The PDK used here is IHP SG13G2 with a modified .lib file: the timing, capacitance and power values were changed, while the .lef, .gds and wire RC files are unchanged. All results below are for the modified .lib, and differ from what the original PDK gives.

### src/rtl/cg_merge_regbank.sv
// cg_merge_regbank: multi-lane capture bank with per-lane gating enables, recirculation and idle counter.
// FORCE_SAME_COND_EN merges all lane enables into one shared gate condition.
module cg_merge_regbank #(
  parameter int LANES = 4,
  parameter int LANE_W = 8,
  parameter int ROT_STEP = 1,
  parameter logic [LANES-1:0] ROT_MASK = LANES'(4'b0101),
  parameter int CNT_W = 16
) (
  input  logic                    clk,
  input  logic                    rst,
  input  logic                    valid,
  input  logic                    last,
  input  logic                    clr_cnt,
  input  logic [LANES*LANE_W-1:0] in,
  output logic [LANES*LANE_W-1:0] out,
  output logic [LANES-1:0]        en_vec,
  output logic                    upd,
  output logic [CNT_W-1:0]        idle_cnt
);
  logic [LANES*LANE_W-1:0] nxt;
  // next value is purely data-driven; held lanes resolve to self so the enable never shapes data
  always_comb begin
    nxt = out;
    for (int i = 0; i < LANES; i++)
      nxt[i*LANE_W +: LANE_W] = valid ? in[i*LANE_W +: LANE_W] :
                                (~last & ROT_MASK[i]) ? out[((i + ROT_STEP) % LANES)*LANE_W +: LANE_W] :
                                out[i*LANE_W +: LANE_W];
  end
`ifdef FORCE_SAME_COND_EN
  always_comb en_vec = {LANES{~rst & (valid | (~last & |ROT_MASK))}};
`else
  always_comb en_vec = rst ? '0 : ({LANES{valid}} | ({LANES{~last}} & ROT_MASK));
`endif
  always_ff @(posedge clk) begin
    if (rst) begin
      out <= '0;
      upd <= 1'b0;
      idle_cnt <= '0;
    end else begin
      for (int i = 0; i < LANES; i++)
        if (en_vec[i]) out[i*LANE_W +: LANE_W] <= nxt[i*LANE_W +: LANE_W];
      upd <= |en_vec;
      idle_cnt <= clr_cnt ? '0 : (~|en_vec && ~&idle_cnt) ? idle_cnt + 1'b1 : idle_cnt;
    end
  end
endmodule

### config.mk
export PLATFORM = ihp-sg13g2
export DESIGN_NAME = cg_merge_regbank
export DESIGN_NICKNAME = d
export VERILOG_FILES = /design/src/rtl/cg_merge_regbank.sv
export SDC_FILE = /design/constraint.sdc
export NUM_CORES = 1
export LEC_CHECK = 0
export BUFFER_PORTS_ARGS = -buffer_cell sg13g2_buf_4
export CAP_MARGIN = 20
export CORE_UTILIZATION = 39
export DETAILED_ROUTE_END_ITERATION = 12
export GPL_ROUTABILITY_DRIVEN = 0
export LIB_FILES = /design/modified/sg13g2_stdcell_typ_1p20V_25C.lib
export PLACE_DENSITY = 0.73
export SETUP_SLACK_MARGIN = 0.05
export SYNTH_ARGS = -nofsm -noshare
export SYNTH_HDL_FRONTEND = slang
export SYNTH_SLANG_ARGS = --single-unit
### constraint.sdc
create_clock -name clk -period 1.6 [get_ports clk]
set_input_delay 0.24 -clock clk [delete_from_list [all_inputs] [get_ports clk]]
set_output_delay 0.24 -clock clk [all_outputs]
set_load 0.05 [all_outputs]
### ihp-sg13g2_excerpts/config.mk
# Excerpt of ihp-sg13g2/config.mk
# A value set with ?= is a default, which the design's own settings replace.
export DONT_USE_CELLS += \
sg13g2_lgcp_1 \
sg13g2_sighold \
sg13g2_slgcp_1 \
sg13g2_dfrbp_2
export CORE_MARGIN ?= 17.5
export PLACE_DENSITY ?= 0.65
export MIN_ROUTING_LAYER    ?= Metal2
export MAX_ROUTING_LAYER    ?= Metal5
### ihp-sg13g2_excerpts/tech.lef
# Excerpt of ihp-sg13g2/lef/sg13g2_tech.lef
LAYER Metal2
  TYPE ROUTING ;
  DIRECTION VERTICAL ;
  PITCH 0.48 ;
  WIDTH 0.20 ;
END Metal2
LAYER Metal3
  TYPE ROUTING ;
  DIRECTION HORIZONTAL ;
  PITCH 0.42 ;
  WIDTH 0.20 ;
END Metal3
LAYER Metal4
  TYPE ROUTING ;
  DIRECTION VERTICAL ;
  PITCH 0.48 ;
  WIDTH 0.20 ;
END Metal4
LAYER Metal5
  TYPE ROUTING ;
  DIRECTION HORIZONTAL ;
  PITCH 0.42 ;
  WIDTH 0.20 ;
END Metal5
# Excerpt of ihp-sg13g2/lef/sg13g2_stdcell.lef
SITE CoreSite
  CLASS CORE ;
  SIZE 0.48 BY 3.78 ;
END CoreSite
### ihp-sg13g2_excerpts/setRC.tcl
# Excerpt of ihp-sg13g2/setRC.tcl
# Resistance in kohm and capacitance in pF, per um of wire. Final timing uses extracted values instead.
set_layer_rc -layer Metal2 -resistance 2.53519E-03 -capacitance 1.69121E-04
set_layer_rc -layer Metal3 -resistance 1.54329E-03 -capacitance 1.82832E-04
set_layer_rc -layer Metal4 -resistance 6.31424E-04 -capacitance 1.66454E-04
set_layer_rc -layer Metal5 -resistance 6.84051E-04 -capacitance 8.57431E-05
set_wire_rc -signal -resistance 2.07259E-03 -capacitance 1.73072E-04
set_wire_rc -clock -resistance 2.48603E-03 -capacitance 1.44812E-04
### ihp-sg13g2_excerpts/modified/cells.lib
/* modified .lib (not the original values) */
/* Excerpt of the modified library that the flow read. Cells: for some kinds of gate, the type with
   the most instances after synthesis of the first run. It also covers part of the worst setup path
   after layout of the first run. Some of that path's arcs have their delay table, with only the
   index points near the path's slews and loads. Of an arc's conditions, only those that set its
   delay on the path are kept. The other tables are samples, cut to their first index points.
   Everything else is left out. */
/* /design/modified/sg13g2_stdcell_typ_1p20V_25C.lib (modified) */
library (sg13g2_stdcell_typ_1p20V_25C) {
  delay_model : table_lookup;
  capacitive_load_unit (1,pf);
  leakage_power_unit : "1pW";
  time_unit : "1ns";
  voltage_unit : "1V";
  input_threshold_pct_fall : 50;
  input_threshold_pct_rise : 50;
  nom_voltage : 1.2;
  output_threshold_pct_fall : 50;
  output_threshold_pct_rise : 50;
  slew_lower_threshold_pct_fall : 20;
  slew_lower_threshold_pct_rise : 20;
  slew_upper_threshold_pct_fall : 80;
  slew_upper_threshold_pct_rise : 80;
  power_lut_template (POWER_7x7ds1) {
    variable_1 : input_transition_time;
    variable_2 : total_output_net_capacitance;
  }
  lu_table_template (TIMING_DELAY_7x7ds1) {
    variable_1 : input_net_transition;
    variable_2 : total_output_net_capacitance;
  }
  power_lut_template (passive_POWER_7x1ds1) {
    variable_1 : input_transition_time;
  }
  cell (sg13g2_a21oi_1) {
    area : 9.072;
    cell_leakage_power : 201.48;
    pin (Y) {
      direction : "output";
      function : "!((A1*A2)+B1)";
    }
    pin (A1) {
      direction : "input";
      capacitance : 0.00325503;
    }
    pin (A2) {
      direction : "input";
      capacitance : 0.00329345;
    }
    pin (B1) {
      direction : "input";
      capacitance : 0.00310855;
    }
  }
  cell (sg13g2_a21oi_2) {
    area : 14.5152;
    pin (Y) {
      direction : "output";
      function : "!((A1*A2)+B1)";
      timing () {
        related_pin : "B1";
        timing_sense : negative_unate;
        timing_type : combinational;
        when : "(A1 * !A2)";
        cell_rise (TIMING_DELAY_7x7ds1) {
          index_1 ("0.0186, 0.0966, 0.174");
          index_2 ("0.001, 0.0468, 0.078");
          values ( \
            "0.049847, 0.219726, 0.331988", \
            "0.0819073, 0.263418, 0.375969", \
            "0.100649, 0.305455, 0.419315" \
          );
        }
      }
    }
    pin (A1) {
      direction : "input";
      capacitance : 0.00627808;
    }
    pin (A2) {
      direction : "input";
      capacitance : 0.0065667;
    }
    pin (B1) {
      direction : "input";
      capacitance : 0.00609132;
    }
  }
  cell (sg13g2_a221oi_1) {
    area : 14.5152;
    pin (Y) {
      direction : "output";
      function : "!((A1*A2)+(B1*B2)+C1)";
      timing () {
        related_pin : "A1";
        timing_sense : negative_unate;
        timing_type : combinational;
        when : "(A2 * B1 * !B2 * !C1)";
        cell_rise (TIMING_DELAY_7x7ds1) {
          index_1 ("0.0186, 0.0966, 0.174");
          index_2 ("0.001, 0.0234");
          values ( \
            "0.13242, 0.381114", \
            "0.16757, 0.418872", \
            "0.191966, 0.447334" \
          );
        }
      }
    }
    pin (A1) {
      direction : "input";
      capacitance : 0.00320387;
    }
    pin (A2) {
      direction : "input";
      capacitance : 0.00324267;
    }
    pin (B1) {
      direction : "input";
      capacitance : 0.00315849;
    }
    pin (B2) {
      direction : "input";
      capacitance : 0.00326224;
    }
    pin (C1) {
      direction : "input";
      capacitance : 0.00308437;
    }
  }
  cell (sg13g2_and2_1) {
    area : 9.072;
    cell_leakage_power : 176.141;
    pin (X) {
      direction : "output";
      function : "(A*B)";
      timing () {
        related_pin : "A";
        timing_sense : positive_unate;
        timing_type : combinational;
        cell_rise (TIMING_DELAY_7x7ds1) {
          index_1 ("0.0186, 0.0966, 0.174");
          index_2 ("0.001, 0.0234, 0.039");
          values ( \
            "0.0987833, 0.201272, 0.26639", \
            "0.146746, 0.250685, 0.315689", \
            "0.17822, 0.283391, 0.348732" \
          );
        }
      }
    }
    pin (A) {
      direction : "input";
      capacitance : 0.00221203;
    }
    pin (B) {
      direction : "input";
      capacitance : 0.00220642;
    }
  }
  cell (sg13g2_buf_1) {
    area : 7.2576;
    cell_leakage_power : 105.904;
    pin (X) {
      direction : "output";
      function : "A";
      timing () {
        related_pin : "A";
        timing_sense : positive_unate;
        timing_type : combinational;
        cell_fall (TIMING_DELAY_7x7ds1) {
          index_1 ("0.174, 0.3294, 0.6408");
          index_2 ("0.001, 0.0234");
          values ( \
            "0.168674, 0.261542", \
            "0.21236, 0.311342", \
            "0.269872, 0.379635" \
          );
        }
      }
    }
    pin (A) {
      direction : "input";
      capacitance : 0.00235393;
    }
  }
  cell (sg13g2_buf_2) {
    area : 9.072;
    pin (X) {
      direction : "output";
      function : "A";
      timing () {
        related_pin : "A";
        timing_sense : positive_unate;
        timing_type : combinational;
        cell_rise (TIMING_DELAY_7x7ds1) {
          index_1 ("0.0966, 0.174");
          index_2 ("0.001, 0.0468");
          values ( \
            "0.149613, 0.263557", \
            "0.188373, 0.304686" \
          );
        }
      }
    }
    pin (A) {
      direction : "input";
      capacitance : 0.00272403;
    }
  }
  cell (sg13g2_dfrbpq_1) {
    area : 48.9888;
    cell_leakage_power : 852.562;
    pin (Q) {
      direction : "output";
      function : "IQ";
    }
    pin (CLK) {
      direction : "input";
      capacitance : 0.00326822;
      internal_power () {
        rise_power (passive_POWER_7x1ds1) {
          index_1 ("0.0186, 0.0966, 0.174");
          values ( \
            "0.00983165, 0.00948784, 0.00951134" \
          );
        }
      }
    }
    pin (D) {
      direction : "input";
      capacitance : 0.00167515;
    }
    pin (RESET_B) {
      direction : "input";
      capacitance : 0.00600226;
    }
    ff (IQ,IQN) {
      clear : "RESET_B'";
      clocked_on : "CLK";
      next_state : "D";
    }
  }
  cell (sg13g2_dfrbpq_2) {
    area : 50.8032;
    pin (Q) {
      direction : "output";
      function : "IQ";
      timing () {
        related_pin : "CLK";
        timing_sense : non_unate;
        timing_type : rising_edge;
        cell_rise (TIMING_DELAY_7x7ds1) {
          index_1 ("0.0186, 0.0966, 0.174");
          index_2 ("0.001, 0.0468");
          values ( \
            "0.264617, 0.378007", \
            "0.323944, 0.43732", \
            "0.36453, 0.47788" \
          );
        }
      }
    }
    pin (CLK) {
      direction : "input";
      capacitance : 0.00327929;
    }
    pin (D) {
      direction : "input";
      capacitance : 0.00167947;
    }
    pin (RESET_B) {
      direction : "input";
      capacitance : 0.00605425;
    }
    ff (IQ,IQN) {
      clear : "RESET_B'";
      clocked_on : "CLK";
      next_state : "D";
    }
  }
  cell (sg13g2_inv_1) {
    area : 5.4432;
    cell_leakage_power : 87.5744;
    pin (Y) {
      direction : "output";
      function : "!(A)";
      timing () {
        related_pin : "A";
        timing_sense : negative_unate;
        timing_type : combinational;
        cell_rise (TIMING_DELAY_7x7ds1) {
          index_1 ("0.0186, 0.0966, 0.174");
          index_2 ("0.001, 0.0234");
          values ( \
            "0.0226212, 0.0933866", \
            "0.0438167, 0.140117", \
            "0.0544052, 0.177133" \
          );
        }
      }
    }
    pin (A) {
      direction : "input";
      capacitance : 0.00286745;
    }
  }
  cell (sg13g2_mux2_1) {
    area : 18.144;
    cell_leakage_power : 293.143;
    pin (X) {
      direction : "output";
      function : "(!S*A0)+(S*A1)";
      timing () {
        related_pin : "A0";
        timing_sense : positive_unate;
        timing_type : combinational;
        cell_rise (TIMING_DELAY_7x7ds1) {
          index_1 ("0.0186, 0.0966");
          index_2 ("0.001, 0.0234, 0.039");
          values ( \
            "0.0948702, 0.179673, 0.232977", \
            "0.137516, 0.222718, 0.276138" \
          );
        }
      }
      internal_power () {
        related_pin : "S";
        rise_power (POWER_7x7ds1) {
          index_1 ("0.0186, 0.0966");
          index_2 ("0.001, 0.0234");
          values ( \
            "0.00989368, 0.0103085", \
            "0.00979412, 0.0101879" \
          );
        }
      }
    }
    pin (A0) {
      direction : "input";
      capacitance : 0.00258591;
    }
    pin (A1) {
      direction : "input";
      capacitance : 0.00268269;
    }
    pin (S) {
      direction : "input";
      capacitance : 0.00469679;
    }
  }
  cell (sg13g2_nand2b_1) {
    area : 9.072;
    cell_leakage_power : 145.338;
    pin (Y) {
      direction : "output";
      function : "!(!A_N*B)";
      internal_power () {
        related_pin : "B";
        rise_power (POWER_7x7ds1) {
          index_1 ("0.0186, 0.0966");
          index_2 ("0.001, 0.0234, 0.039");
          values ( \
            "0.00203708, 0.00218975, 0.00216363", \
            "0.00189283, 0.00205823, 0.00208232" \
          );
        }
      }
    }
    pin (A_N) {
      direction : "input";
      capacitance : 0.00269062;
    }
    pin (B) {
      direction : "input";
      capacitance : 0.00363044;
    }
  }
  cell (sg13g2_nand3_1) {
    area : 9.072;
    pin (Y) {
      direction : "output";
      function : "!(A*B*C)";
      timing () {
        related_pin : "A";
        timing_sense : negative_unate;
        timing_type : combinational;
        cell_fall (TIMING_DELAY_7x7ds1) {
          index_1 ("0.0186, 0.0966");
          index_2 ("0.001, 0.0234");
          values ( \
            "0.0566692, 0.232513", \
            "0.0895526, 0.280034" \
          );
        }
      }
    }
    pin (A) {
      direction : "input";
      capacitance : 0.00345572;
    }
    pin (B) {
      direction : "input";
      capacitance : 0.00361139;
    }
    pin (C) {
      direction : "input";
      capacitance : 0.003575;
    }
  }
  cell (sg13g2_nand4_1) {
    area : 10.8864;
    pin (Y) {
      direction : "output";
      function : "!(A*B*C*D)";
      timing () {
        related_pin : "D";
        timing_sense : negative_unate;
        timing_type : combinational;
        cell_fall (TIMING_DELAY_7x7ds1) {
          index_1 ("0.0186, 0.0966, 0.174");
          index_2 ("0.001, 0.0234");
          values ( \
            "0.107014, 0.336548", \
            "0.140344, 0.374081", \
            "0.163185, 0.404332" \
          );
        }
      }
    }
    pin (A) {
      direction : "input";
      capacitance : 0.00344524;
    }
    pin (B) {
      direction : "input";
      capacitance : 0.00361241;
    }
    pin (C) {
      direction : "input";
      capacitance : 0.00363488;
    }
    pin (D) {
      direction : "input";
      capacitance : 0.00359921;
    }
  }
  cell (sg13g2_nor2_1) {
    area : 7.2576;
    cell_leakage_power : 77.9481;
    pin (Y) {
      direction : "output";
      function : "!(A+B)";
      timing () {
        related_pin : "A";
        timing_sense : negative_unate;
        timing_type : combinational;
        cell_rise (TIMING_DELAY_7x7ds1) {
          index_1 ("0.0186, 0.0966, 0.174");
          index_2 ("0.001, 0.0234");
          values ( \
            "0.0608245, 0.25073", \
            "0.0951354, 0.295858", \
            "0.113779, 0.335234" \
          );
        }
      }
    }
    pin (A) {
      direction : "input";
      capacitance : 0.00310149;
    }
    pin (B) {
      direction : "input";
      capacitance : 0.00297744;
    }
  }
  cell (sg13g2_o21ai_1) {
    area : 9.072;
    cell_leakage_power : 221.62;
    pin (Y) {
      direction : "output";
      function : "!((A1+A2)*B1)";
      timing () {
        related_pin : "A1";
        timing_sense : negative_unate;
        timing_type : combinational;
        cell_rise (TIMING_DELAY_7x7ds1) {
          index_1 ("0.0186, 0.0966");
          index_2 ("0.001, 0.0234");
          values ( \
            "0.0755309, 0.252699", \
            "0.107744, 0.289316" \
          );
        }
      }
    }
    pin (A1) {
      direction : "input";
      capacitance : 0.00293325;
    }
    pin (A2) {
      direction : "input";
      capacitance : 0.00290632;
    }
    pin (B1) {
      direction : "input";
      capacitance : 0.00279238;
    }
  }
  cell (sg13g2_or4_1) {
    area : 14.5152;
    cell_leakage_power : 179.958;
    pin (X) {
      direction : "output";
      function : "(A+B+C+D)";
      timing () {
        related_pin : "A";
        timing_sense : positive_unate;
        timing_type : combinational;
        cell_rise (TIMING_DELAY_7x7ds1) {
          index_1 ("0.0186, 0.0966");
          index_2 ("0.001, 0.0234");
          values ( \
            "0.086464, 0.175604", \
            "0.141606, 0.230551" \
          );
        }
      }
    }
    pin (A) {
      direction : "input";
      capacitance : 0.00245846;
    }
    pin (B) {
      direction : "input";
      capacitance : 0.00237229;
    }
    pin (C) {
      direction : "input";
      capacitance : 0.00234117;
    }
    pin (D) {
      direction : "input";
      capacitance : 0.00226318;
    }
  }
  cell (sg13g2_tiehi) {
    area : 7.2576;
    cell_leakage_power : 62.7114;
    pin (L_HI) {
      direction : "output";
      function : "1";
    }
  }
}
(results with the modified .lib)
**Yosys cells after proc, flatten, opt, wreduce, memory -nomap -nowiden**

Index checks and enable logic that the tools add are counted.

- Output and inout bits: 53
- Bits of input ports: 37
- Register bits: 49
- Word-level logic and storage cells: 25

- Multiplexer cells: 5
- Eq/ne operators: 1
- Reduce and logical (&&, ||, !) cells: 10
- Bitwise gates (word level): 2
- Add/subtract/negate cells: 1

Operators with widths:

| operator | number |
|---|---|
| two-way mux 8 bit | 4 |
| adder 16 x 1 -> 16 bit, second input constant | 1 |
| AND reduction 16 bit | 1 |
| AND reduction 2 bit | 4 |
| two-way mux 4 bit | 1 |
| bitwise OR 4 x 3 -> 4 bit | 1 |
| OR reduction 4 bit | 1 |
| zero test 1 bit | 2 |
| != test 2 bit, second input constant | 1 |
| OR reduction 2 bit | 1 |
| logical AND 1 bit | 1 |
| inverter 1 bit | 1 |

**Depth between registers and ports, before layout**

Gate-level depths: netlist of the first run.

- Word-level depth: 6
- Depth in mapped cells: 6
- Mapped depth without buffers: 4

**Worst setup path before layout of the first run**

Ideal clock, no wire load.

- Path type: input port to output port
- From: input port valid
- To: output port en_vec[3]
- Buffers on the path: 3
- Path slack: -0.582 ns
- Arrival: 1.942 ns
- Data required time: 1.360 ns
- Cell stages on the path: 4
- Cell sequence: buf_1 buf_1 nor2b_1 buf_1

- Longest elaborated chain between the ends: 2

Ends and longest elaborated chain:

| item | RTL line | RTL |
|---|---|---|
| start, declared | 12 | `input logic valid,` |
| bitwise OR 4 x 3 -> 4 bit | 33 | `always_comb en_vec = rst ? '0 : ({LANES{valid}} \| ({LANES{~last}} & ROT_MASK));` |
| two-way mux 4 bit | 33 |  |
| end, declared | 17 | `output logic [LANES-1:0] en_vec,` |

Every way passes these cells.

**Worst setup path after layout of the first run**

- From: register idle_cnt[3]
- To: register idle_cnt[14]

- Longest elaborated chain between the ends: 3
- Elaborated cells on any way between the ends: 4
- Those cells by class: add/sub: 1; reduce/logical: 3

Ends and longest elaborated chain:

| item | RTL line | RTL |
|---|---|---|
| start, declared | 19 | `output logic [CNT_W-1:0] idle_cnt` |
| start signal, assigned | 44 | `idle_cnt <= clr_cnt ? '0 : (~\|en_vec && ~&idle_cnt) ? idle_cnt + 1'b1 : idle_cnt;` |
| branches (longest 3 deep; another with adder 16 x 1 -> 16 bit) | -- |  |

Several ways; the timed one is not identified.
A chain may end at the register's enable or synchronous reset.

**The excerpt's cells in the synthesized netlist of the first run**

Cells by type:

| library cell | number | total area (um2) |
|---|---|---|
| dfrbpq_1 | 49 | 2,400.5 |
| nand2b_1 | 32 | 290.3 |
| nor2_1 | 28 | 203.2 |
| a21oi_1 | 25 | 226.8 |
| o21ai_1 | 23 | 208.7 |
| mux2_1 | 20 | 362.9 |
| buf_1 | 16 | 116.1 |
| inv_1 | 10 | 54.4 |
| nand4_1 | 6 | 65.3 |
| nand3_1 | 6 | 54.4 |
| and2_1 | 4 | 36.3 |
| a221oi_1 | 2 | 29.0 |
| or4_1 | 2 | 29.0 |
| buf_2 | 1 | 9.1 |
| tiehi | 1 | 7.3 |
| types not in the excerpt (14) | 48 | 471.7 |
| total | 273 | 4,565.0 |

**Worst setup path after layout of the first run, arc by arc**

With extracted wires. A load is pins plus wire; the timer also models wire resistance, so a delay can differ from the table's value at that load.

- Path type: flip-flop to flip-flop
- Launch clock arrival: 0.4120 ns

Arc by arc:

| library cell | arc | edges | input wire delay (ns) | input slew (ns) | fanout | load (pF) | cell delay (ns) |
|---|---|---|---|---|---|---|---|
| dfrbpq_2 | CLK to Q | rise to rise | 0.0000 | 0.0865 | 2 | 0.0079 | 0.3334 |
| nand4_1 | D to Y | rise to fall | 0.0001 | 0.0493 | 3 | 0.0133 | 0.2473 |
| buf_1 | A to X | fall to fall | 0.0002 | 0.2274 | 1 | 0.0098 | 0.2208 |
| a21oi_2 | B1 to Y | fall to rise | 0.0001 | 0.0713 | 3 | 0.0199 | 0.1448 |
| buf_2 | A to X | rise to rise | 0.0005 | 0.1359 | 4 | 0.0181 | 0.2122 |
| nand3_1 | A to Y | rise to fall | 0.0003 | 0.0808 | 1 | 0.0041 | 0.1085 |
| a221oi_1 | A1 to Y | fall to rise | 0.0000 | 0.0860 | 1 | 0.0021 | 0.1748 |

- Arrival: 1.8552 ns
- Data required time: 1.7939 ns
- Path slack: -0.0613 ns

(results with the modified .lib)
==> results by group, run 1 <==
Timing
  • Final period demand of the worst path: roughly 1.7 ns
  • Worst Skew: 0.00540 ns
  • Pins Over Slew Limit: 0
  • Worst-margin pin slew: 0.489 ns
  • Max-fanout violation count: 0
  • Hold Fails Final Rpt: 0
  • Part of the cycle the worst path needs: 104%
  • Setup repair after global routing missed its margin: yes
  • Headroom to the max-slew limit: 80.5%
  • Maximum operating frequency: about 600 MHz
  • Total Negative Setup Slacks: -0.216 ns
  • Worst hold slack: 0.0729 ns
  • Setup violations, final: 5
  • Final worst slack: -0.0613 ns

Routing
  • Count of vias placed by the detailed router: 2367
  • Number of vias per cell: 5.18
  • First-iteration detailed-routing DRC count: 88
  • Per-cell routed wire length: 22.8 µm
  • Antenna Violating Nets Remaining: 0
  • Detailed-route DRC error count: 0
  • Final WL: around 10000 µm
  • First-pass detailed-route iteration total: 4

Power
  • Internal Power: 1970 µW
  • Power per Cell Area: ~360 nW/µm²
  • Cell leakage power: 0.362 µW
  • Portion of total power attributed to sequential cells: about three fifths
  • Clock network power share: 24.5%
  • Switching share of power: 21.4%
  • Logic pwr share: 14.5%
  • Peak VDD IR: 4.36 mV
  • Reported net switching power: 537 µW

CTS
  • Inserted Clock Buffers: 9
  • TritonCTS clock tree: built
  • Clock latency on the worst-skew pair: between 0.4 and 0.5 ns
  • Clock tree buffer depth: 2
  • H-tree levels: 3
  • Number of clock sinks: 49
  • Clock tree root driver cell: buf_4
  • Cts hold-fix bufs: 0
  • Clock-pin slew on the worst setup and hold paths: roughly 0.09 ns

Flow run
  • Count of maximum capacitance violations: 0

Floorplan
  • Total die area: a little over 20000 µm²
  • Horizontal die dimension: 143 µm
  • Tapcell Cnt: 0
  • Core Area: 11400 µm²
  • Row Count: 28
  • Effective utilization at floorplan: between 40% and 50%
  • IO Count: 90
  • Height of the die: 143 µm

Finish
  • Post-layout instance area: 6970 µm²
  • Relative area change from synthesis to final layout: 52.7%
  • Number of inserted filler cells in the final layout: 630
  • Count of inserted antenna diode cells: 0
  • Fin nets: approximately 490
  • Ratio of cells with drive above 1 in the final layout: 33.9%
  • Utilization after layout: about 61%
  • Most common cell after layout, fill and taps aside: buf_4
  • Commonest cells after routing, fill and taps aside: buf_4 (94), tiehi (49), dfrbpq_1 (33)

Synthesis
  • Synth area leaders: dfrbpq_1 (53%), mux2_1 (7.9%), nand2b_1 (6.4%)
  • Register bit total from synthesis: 49
  • Share of synthesized area occupied by flip-flops and latches: 52.6%
  • Synthesized area per cell: 16.7 µm²
  • Area of the mapped netlist: 4570 µm²
  • Cell variety after synth: 29
  • Share of Yosys cell area claimed by the top area cell type: 52.6%
  • Cell type contributing the most total cell area after synthesis: dfrbpq_1
  • Synth warn: 1
  • Cell count after synthesis: ~270

Global routing
  • Aggregate global routing overflow: 0
  • Initial antenna violation count: 0
  • Pin count of the biggest net entering global routing: 9
  • Wire length of the first global-routing pass: 16000 µm
  • Overall track demand over capacity in global routing: 7.02%
  • Via count of the first global-routing pass: 2475

Placed design
  • Sum of net half-perimeters after detailed placement: 8490 µm
  • Dpl ws: -0.198 ns
  • Buffers added on ports: 89
  • Post-detailed-placement cell area: 6500 µm²

Worst setup path
  • Kind of start point of the critical path: flop
  • Critical path class: flop to flop
  • Critical path data arrival time: 1.86 ns
  • Worst setup slack for register-to-register paths: -0.06 ns
  • Cell at the slowest stage of the critical path: dfrbpq_2
  • Cell type group with the largest total delay on the critical path: buffers and inverters
  • Slowest cell delay on critical path: roughly 0.33 ns
  • Crit path capture type: flop
  • Biggest fanout along the worst timing path: 4
  • CP Data Required Time: 1.79 ns
  • Worst Path Buf+Inv: 2
  • Ordered list of cells on the worst path: nand4_1, buf_1, a21oi_2, buf_2, nand3_1, a221oi_1

Min path
  • Class of the most critical hold timing path: input port to flop

Run status
  • Violated checks: setup timing
  • Outcome: complete, but fails checks
area by class of cell:
type | count | area [µm²] | area share (%)
inverters | 10 | 54.4 | 0.781
tie cells | 49 | 356 | 5.10
clock inverters | 2 | 10.9 | 0.156
multi-input cells | 194 | 2030 | 29.1
clock buffers | 14 | 203 | 2.92
flip-flops and latches | 49 | 2430 | 34.9
repair buffers | 139 | 1890 | 27.1
kinds of logic after synthesis:
family / share of synthesized area, %
buffers and inverters: 4.77
AOI/OAI and AO/OA: 10.5
other: 0.159
and+or+nand+nor: 24.1
muxes: 7.95
DFF: 52.6
state kept, by name (all words and copies together) (netlist names):
name	flops
out	32
idle_cnt	16
upd	1
worst register-to-register path, delay by kind of cell, from the launching register on:
family / cells / stage delay [ns]
flip-flops: 1 / 0.33
AO/OA/AOI/OAI: 2 / 0.31
AND/OR/NAND/NOR: 2 / 0.36
buffers and inverters: 2 / 0.43
synthesized netlist by cell type (all sizes together):
cell / number
nor4: 6
or2: 1
mux2: 20
dfrbpq: 49
and4: 2
nand3: 6
or4: 2
o21ai: 23
and3: 2
tiehi: 1
nor3: 9
nand2b: 33
nand4: 6
a21oi: 25
a21o: 1
a221oi: 2
nand2: 20
nor2b: 2
inv: 10
nor2: 29
buf: 19
or3: 1
and2: 4
power groups by stage:
stage / Clock (µW) / Sequential [µW] / Combinational (µW)
3_3_place_gp: 0 / 1560 / 357
2_1_floorplan: 0 / 1640 / 137
3_5_place_dp: 0 / 1560 / 362
5_1_grt: 678 / 1530 / 392
4_1_cts: 632 / 1530 / 364
6_report: 614 / 1530 / 364
final timing paths:
path,start,end,cells after the start
worst max-delay path,idle_cnt[3]$_SDFFE_PP0P_,idle_cnt[14]$_SDFFE_PP0P_,6
worst min register to register,out[13]$_SDFFE_PP0P_,out[13]$_SDFFE_PP0P_,2
worst min-delay path,in[29],out[29]$_SDFFE_PP0P_,3
worst max register to register,idle_cnt[3]$_SDFFE_PP0P_,idle_cnt[14]$_SDFFE_PP0P_,6
through the flow:
stage | total power, µW | std cells
6_report | 2510 | 457
5_1_grt | 2600 | 457
4_1_cts | 2520 | 453
3_5_place_dp | 1930 | 434
3_3_place_gp | 1920 | 434
2_1_floorplan | 1780 | 321
timing repair:
item	4_1_cts	5_1_grt
pin swaps	10	7
setup buffers	3	4
endpoints found under the setup margin	15	28
gates resized for setup	10	18
routing by layer:
layer / global-route usage, % / vias up / wire length [µm]
Metal1: - / 1282 / -
Metal2: 18.5 / 1042 / 5950
Metal3: 10.3 / 43 / 4290
Metal4: 0.250 / 0 / 188
Metal5: 0 / - / 0
Note: power is estimated with default switching activity, not from simulation.
==> run 2: changes to the inputs <==
--- a/config.mk
+++ b/config.mk
@@ -11,7 +11,7 @@
 export DETAILED_ROUTE_END_ITERATION = 12
 export GPL_ROUTABILITY_DRIVEN = 0
 export LIB_FILES = /design/modified/sg13g2_stdcell_typ_1p20V_25C.lib
-export PLACE_DENSITY = 0.73
+export PLACE_DENSITY = 0.66
 export SETUP_SLACK_MARGIN = 0.05
 export SYNTH_ARGS = -nofsm -noshare
 export SYNTH_HDL_FRONTEND = slang
(results with the modified .lib)
==> run 2 against run 1 <==
Effect of this change:
- the run still ends with setup timing unresolved
- global-route usage fell by 0.34 points
- total power fell by 1.2%
- worst hold slack improved by 0.0050 ns
- first-iteration DRC count rose by 39%
- clock skew rose by 0.0012 ns
- clock power fell by 3%
- maximum frequency rose by 3.2%
- utilization fell by 1.0 points
- non-clock buffer count rose by 7
- design area fell by 1.6%
- count of clock-buffer cells in the layout fell by 1
- register-to-register slack improved by 0.05 ns
- highest routed layer unchanged
==> results by group, run 2 (synthesis results as in run 1) <==
Floorplan
  • Total die area: 20500 µm² (unchanged)
  • Row Count: 28 (unchanged)
  • Tapcell Cnt: 0 (unchanged)
  • Core Area: 11400 µm² (unchanged)
  • IO Count: 90 (unchanged)
  • Height of the die: 143 µm (unchanged)
  • Effective utilization at floorplan: 40.1% (unchanged)
  • Horizontal die dimension: 143 µm (unchanged)

Worst setup path
  • Worst setup slack for register-to-register paths: -0.01 ns (was -0.06 ns)
  • Ordered list of cells on the worst path: nand4_1, a21o_2, buf_1, nor4_2, mux2_1 (was nand4_1, buf_1, a21oi_2, buf_2, nand3_1, a221oi_1)
  • Kind of start point of the critical path: flop (unchanged)
  • Crit path capture type: flop (unchanged)
  • Endpoint of the worst register-to-register path: idle_cnt[9]$_SDFFE_PP0P_ (was idle_cnt[14]$_SDFFE_PP0P_)
  • Slowest cell delay on critical path: 0.34 ns (was 0.33 ns)
  • Critical path class: flop to flop (unchanged)
  • Biggest fanout along the worst timing path: 6 (was 4)
  • Cell at the slowest stage of the critical path: dfrbpq_2 (unchanged)
  • Worst Path Buf+Inv: 1 (was 2)
  • Depth of the most critical reg-to-reg path: 5 (was 6)
  • Critical path data arrival time: 1.84 ns (was 1.86 ns)
  • CP Data Required Time: 1.83 ns (was 1.79 ns)
  • Cell type group with the largest total delay on the critical path: simple AND/OR/NAND/NOR gates (was buffers and inverters)
  • Worst reg2reg startpoint: idle_cnt[3]$_SDFFE_PP0P_ (unchanged)

Flow run
  • Count of maximum capacitance violations: 0 (unchanged)

Global routing
  • Pin count of the biggest net entering global routing: 9 (unchanged)
  • Initial antenna violation count: 0 (unchanged)
  • Via count of the first global-routing pass: 2385 (was 2475)
  • Aggregate global routing overflow: 0 (unchanged)
  • Overall track demand over capacity in global routing: 6.68% (was 7.02%)
  • Wire length of the first global-routing pass: 15400 µm (was 16000 µm)

CTS
  • Clock tree root driver cell: buf_4 (unchanged)
  • Cts hold-fix bufs: 0 (unchanged)
  • TritonCTS clock tree: built (unchanged)
  • Number of clock sinks: 49 (unchanged)
  • H-tree levels: 3 (unchanged)
  • Clock tree buffer depth: 2 (unchanged)
  • Clock-pin slew on the worst setup and hold paths: 0.09 ns (about the same)
  • Clock latency on the worst-skew pair: 0.41 ns (was 0.42 ns)
  • Inserted Clock Buffers: 9 (unchanged)

Routing
  • Detailed-route DRC error count: 0 (unchanged)
  • Antenna Violating Nets Remaining: 0 (unchanged)
  • Number of vias per cell: 4.98 (was 5.18)
  • Final WL: 9880 µm (was 10400 µm)
  • Post-route Metal2 wirelength: 5700 µm (was 5950 µm)
  • First-iteration detailed-routing DRC count: 122 (was 88)
  • WL Metal3: 4050 µm (was 4290 µm)
  • First-pass detailed-route iteration total: 6 (was 4)
  • Highest routed layer: Metal4 (unchanged)
  • Count of vias placed by the detailed router: 2311 (was 2367)
  • Per-cell routed wire length: 21.3 µm (was 22.8 µm)
  • WL Metal4: 127 µm (was 188 µm)

Finish
  • Commonest cells after routing, fill and taps aside: buf_4 (97), tiehi (49), buf_1 (48) (was buf_4 (94), tiehi (49), dfrbpq_1 (33))
  • Most common cell after layout, fill and taps aside: buf_4 (unchanged)
  • Relative area change from synthesis to final layout: 50.2% (was 52.7%)
  • Count of inserted antenna diode cells: 0 (unchanged)
  • Utilization after layout: 60.3% (was 61.3%)
  • Fin nets: 496 (was 489)
  • Ratio of cells with drive above 1 in the final layout: 30.2% (was 33.9%)
  • Largest registers: out x32, idle_cnt x16, upd x1 (unchanged)
  • Largest register FFs: 32 (unchanged)
  • Largest register by flop count: out (unchanged)

Timing
  • Part of the cycle the worst path needs: 101% (was 104%)
  • Setup violations, final: 1 (was 5)
  • Pins Over Slew Limit: 0 (unchanged)
  • Final period demand of the worst path: 1.61 ns (was 1.66 ns)
  • Hold Fails Final Rpt: 0 (unchanged)
  • Headroom to the max-slew limit: 82.4% (was 80.5%)
  • Max-fanout violation count: 0 (unchanged)
  • Setup repair after global routing missed its margin: yes (unchanged)
  • Worst-margin pin slew: 0.442 ns (was 0.489 ns)
  • Maximum operating frequency: 621 MHz (was 602 MHz)
  • Final worst slack: -0.0101 ns (was -0.0613 ns)
  • Worst Skew: 0.00658 ns (was 0.00540 ns)

Min path
  • Class of the most critical hold timing path: input port to flop (unchanged)
  • Endpoint, Worst Hold: out[25]$_SDFFE_PP0P_ (was out[29]$_SDFFE_PP0P_)
  • Beginning of the worst hold path: in[25] (was in[29])
  • Worst hold stages: 3 (unchanged)

Run status
  • Violated checks: setup timing (unchanged)
  • Outcome: complete, but fails checks (unchanged)

Placed design
  • Sum of net half-perimeters after detailed placement: 7930 µm (was 8490 µm)
  • Buffers added on ports: 89 (unchanged)
  • Dpl ws: -0.0219 ns (was -0.198 ns)

Power
  • Power per Cell Area: 361 nW/µm² (was 359 nW/µm²)
  • Peak VDD IR: 4.72 mV (was 4.36 mV)
  • Cell leakage power: 0.363 µW (was 0.362 µW)
-- run 2: changes by cell type in the layout (fill, tap and decap cells not counted), sizes merged --
cell	delta
inv	+1
buf	+6
-- run 2: where the power goes --
| part | internal (µW) | switching (µW) | total [µW] |
|---|---|---|---|
| clock | 282 | 312 | 595 |
| combinational | 153 | 199 | 352 |
| sequential | 1510 | 21.6 | 1530 |
-- run 2: metrics by stage --
stage / instances / setup TNS (ns) / hold slack [ns] / instance area, µm² / power (µW)
final: 464 / -0.0101 / 0.0778 / 6860 / 2470
after global routing: 464 / -0.560 / 0.0383 / 6860 / 2570
after CTS: 455 / -0.0789 / 0.0636 / 6700 / 2490
after detailed placement: 435 / -0.0402 / 0.487 / 6450 / 1920
after global placement: 435 / 0 / 0.476 / 6450 / 1910
after floorplan: 321 / -0.179 / 0.395 / 5030 / 1780
-- run 2: cell type report --
class | instances | area, µm²
Fill cell | 646 | 4520
Sequential cell | 49 | 2430
Multi-Input combinational cell | 194 | 2000
Timing Repair Buffer | 146 | 1810
Tie cell | 49 | 356
Clock buffer | 13 | 189
Inverter | 10 | 54.4
Clock inverter | 3 | 16.3
-- run 2: layer usage --
layer   track usage [%]  vias up
Metal5                0        -
Metal3             9.92       26
Metal4                0        0
Metal1                -     1298
Metal2             17.7      987
-- run 2: how the worst max path moves through the flow --
stage	start	end	depth (start not counted)
finish	idle_cnt[3]$_SDFFE_PP0P_	idle_cnt[9]$_SDFFE_PP0P_	5
detailed placement	idle_cnt[3]$_SDFFE_PP0P_	idle_cnt[4]$_SDFFE_PP0P_	5
global placement	valid	out[22]$_SDFFE_PP0P_	7
global route	idle_cnt[3]$_SDFFE_PP0P_	idle_cnt[10]$_SDFFE_PP0P_	5
floorplan	idle_cnt[2]$_SDFFE_PP0P_	idle_cnt[10]$_SDFFE_PP0P_	5
CTS	idle_cnt[1]$_SDFFE_PP0P_	idle_cnt[11]$_SDFFE_PP0P_	5
-- run 2: repair_timing --
item / 4_1_cts / 5_1_grt
endpoints found under the setup margin: 12 / 22
gates resized for setup: 4 / 12
gates cloned: 0 / 0
setup buffers: 4 / 11
pin swaps: 1 / 13
-- run 2: worst reg2reg max path: stages, from the launching register on --
cell and delay [ns]:
dfrbpq_2 0.34, nand4_1 0.21, a21o_2 0.28, buf_1 0.16, nor4_2 0.21, mux2_1 0.25
==> run 3: changes to the inputs <==
--- a/config.mk
+++ b/config.mk
@@ -7,11 +7,13 @@
 export LEC_CHECK = 0
 export BUFFER_PORTS_ARGS = -buffer_cell sg13g2_buf_4
 export CAP_MARGIN = 20
-export CORE_UTILIZATION = 39
+export CORE_MARGIN = 20
+export CORE_UTILIZATION = 40
 export DETAILED_ROUTE_END_ITERATION = 12
 export GPL_ROUTABILITY_DRIVEN = 0
+export GPL_TIMING_DRIVEN = 0
 export LIB_FILES = /design/modified/sg13g2_stdcell_typ_1p20V_25C.lib
-export PLACE_DENSITY = 0.66
+export PLACE_DENSITY = 0.67
 export SETUP_SLACK_MARGIN = 0.05
 export SYNTH_ARGS = -nofsm -noshare
 export SYNTH_HDL_FRONTEND = slang
(results with the modified .lib)
==> run 3 against run 2 <==
Effect of this change:
- the flow still finishes with violations (setup timing)
- first-iteration DRC count up 9.0%
- worst hold slack worse by 0.023 ns
- critical path depth is the same
- sequential share of layout area is 1.9 points lower
- die area increased by 5.1%
- largest power group unchanged
- sequential power barely moved
==> results by group, run 3 (synthesis results as in run 1) <==
Timing
  • Headroom to the max-slew limit: 82.6% (was 82.4%)
  • Setup repair after global routing missed its margin: yes (unchanged)
  • Setup violations, final: 6 (was 1)
  • Max-fanout violation count: 0 (unchanged)
  • Total Negative Setup Slacks: -0.165 ns (was -0.0101 ns)
  • Hold Fails Final Rpt: 0 (unchanged)
  • Pins Over Slew Limit: 0 (unchanged)
  • Worst-margin pin slew: 0.436 ns (was 0.442 ns)
  • Maximum operating frequency: 602 MHz (was 621 MHz)
  • Final worst slack: -0.0609 ns (was -0.0101 ns)
  • Part of the cycle the worst path needs: 104% (was 101%)
  • Worst Skew: 0.00986 ns (was 0.00658 ns)
  • Final period demand of the worst path: 1.66 ns (was 1.61 ns)

Placed design
  • Placed cells: 425 (was 435)
  • Post-detailed-placement cell area: 6420 µm² (was 6450 µm²)
  • Buffers added on ports: 88 (was 89)
  • Sum of net half-perimeters after detailed placement: 9350 µm (was 7930 µm)

Floorplan
  • Effective utilization at floorplan: 42.0% (was 40.1%)
  • Total die area: 21600 µm² (was 20500 µm²)
  • Row Count: 27 (was 28)
  • Tapcell Cnt: 0 (unchanged)
  • Core Area: 10900 µm² (was 11400 µm²)
  • Height of the die: 147 µm (was 143 µm)
  • Horizontal die dimension: 147 µm (was 143 µm)
  • IO Count: 90 (unchanged)

Worst setup path
  • Biggest fanout along the worst timing path: 3 (was 6)
  • Crit path capture type: flop (unchanged)
  • CP Data Required Time: 1.85 ns (was 1.83 ns)
  • Critical path class: flop to flop (unchanged)
  • Kind of start point of the critical path: flop (unchanged)
  • Critical path data arrival time: 1.91 ns (was 1.84 ns)

Finish
  • Relative area change from synthesis to final layout: 58.5% (was 50.2%)
  • Final Instance Count excl. Fillers: 460 (was 464)
  • Post-layout instance area: 7240 µm² (was 6860 µm²)
  • Fin nets: 492 (was 496)
  • Ratio of cells with drive above 1 in the final layout: 35.7% (was 30.2%)
  • Commonest cells after routing, fill and taps aside: buf_4 (100), tiehi (49), dfrbpq_1 (33) (was buf_4 (97), tiehi (49), buf_1 (48))
  • Largest register by flop count: out (unchanged)
  • Count of inserted antenna diode cells: 0 (unchanged)
  • Utilization after layout: 66.5% (was 60.3%)
  • Most common cell after layout, fill and taps aside: buf_4 (unchanged)
  • Largest registers: out x32, idle_cnt x16, upd x1 (unchanged)
  • Largest register FFs: 32 (unchanged)

Global routing
  • Wire length of the first global-routing pass: 18100 µm (was 15400 µm)
  • Initial antenna violation count: 0 (unchanged)
  • Aggregate global routing overflow: 0 (unchanged)
  • Overall track demand over capacity in global routing: 7.66% (was 6.68%)
  • Via count of the first global-routing pass: 2582 (was 2385)
  • Pin count of the biggest net entering global routing: 9 (unchanged)

CTS
  • Clock latency on the worst-skew pair: 0.42 ns (was 0.41 ns)
  • Clock tree buffer depth: 2 (unchanged)
  • Number of clock sinks: 49 (unchanged)
  • TritonCTS clock tree: built (unchanged)
  • Clock tree root driver cell: buf_4 (unchanged)
  • Inserted Clock Buffers: 9 (unchanged)
  • Cts hold-fix bufs: 0 (unchanged)
  • Clock-pin slew on the worst setup and hold paths: 0.09 ns (about the same)
  • H-tree levels: 3 (unchanged)

Routing
  • Count of vias placed by the detailed router: 2428 (was 2311)
  • First-pass detailed-route iteration total: 4 (was 6)
  • Detailed-route DRC error count: 0 (unchanged)
  • Antenna Violating Nets Remaining: 0 (unchanged)
  • Post-route Metal2 wirelength: 6480 µm (was 5700 µm)
  • Final WL: 11900 µm (was 9880 µm)
  • WL Metal3: 5220 µm (was 4050 µm)
  • First-iteration detailed-routing DRC count: 133 (was 122)
  • Number of vias per cell: 5.28 (was 4.98)
  • WL Metal4: 180 µm (was 127 µm)
  • Per-cell routed wire length: 25.9 µm (was 21.3 µm)

Power
  • Power per Cell Area: 353 nW/µm² (was 361 nW/µm²)
  • Cell leakage power: 0.319 µW (was 0.363 µW)
  • Peak VDD IR: 4.09 mV (was 4.72 mV)

Run status
  • Violated checks: setup timing (unchanged)
  • Outcome: complete, but fails checks (unchanged)

Min path
  • Class of the most critical hold timing path: input port to flop (unchanged)

Flow run
  • Count of maximum capacitance violations: 0 (unchanged)
## run 3: final cells by class
type | instances | area, µm²
Timing Repair Buffer | 124 | 1840
Fill cell | 550 | 3640
Sequential cell | 49 | 2430
Inverter | 10 | 54.4
Clock inverter | 2 | 10.9
Buffer | 18 | 290
Tie cell | 49 | 356
Multi-Input combinational cell | 194 | 2050
Clock buffer | 14 | 203
## run 3: final timing paths
path	start	to	slack, ns	cells after the start
worst min register to register	out[30]$_SDFFE_PP0P_	out[30]$_SDFFE_PP0P_	0.53	2
worst max register to register	idle_cnt[0]$_SDFFE_PP0P_	idle_cnt[8]$_SDFFE_PP0P_	-0.06	5
worst min-delay path	in[9]	out[9]$_SDFFE_PP0P_	0.05	3
worst max-delay path	idle_cnt[0]$_SDFFE_PP0P_	idle_cnt[8]$_SDFFE_PP0P_	-0.06	5
## run 3: through the flow
stage	hold WS, ns	total power [µW]	setup slack (ns)
global placement	0.480	1920	-0.243
detailed placement	0.473	1930	-0.802
global route	0.0326	2650	-0.117
CTS	0.0424	2570	-0.0331
finish	0.0546	2560	-0.0609
floorplan	0.395	1780	-0.0670
## run 3: worst max-delay path: stages, from the launching register on
cell and delay (ns):
dfrbpq_2 0.34, nand4_1 0.23, a21o_1 0.25, buf_1 0.15
nor3_1 0.25, mux2_1 0.26
## run 3: report_power, final
group          internal (µW)  switching, µW
Combinational            188            219
Sequential              1500           21.8
Clock                    302            322
## run 3: layer usage
metal   part of all wire [%]  up-vias  track usage, %
Metal3                    44       50            11.9
Metal5                  0.20        -               0
Metal4                   1.5        2          0.0430
Metal2                    54     1080            19.6
Metal1                     -     1296               -
## run 3: timing repair
item / in CTS / in global routing
cloned: 0 / 0
endpoints found under the setup margin: 34 / 33
pin swaps: 11 / 14
resized for setup: 37 / 19
setup buffers: 20 / 2
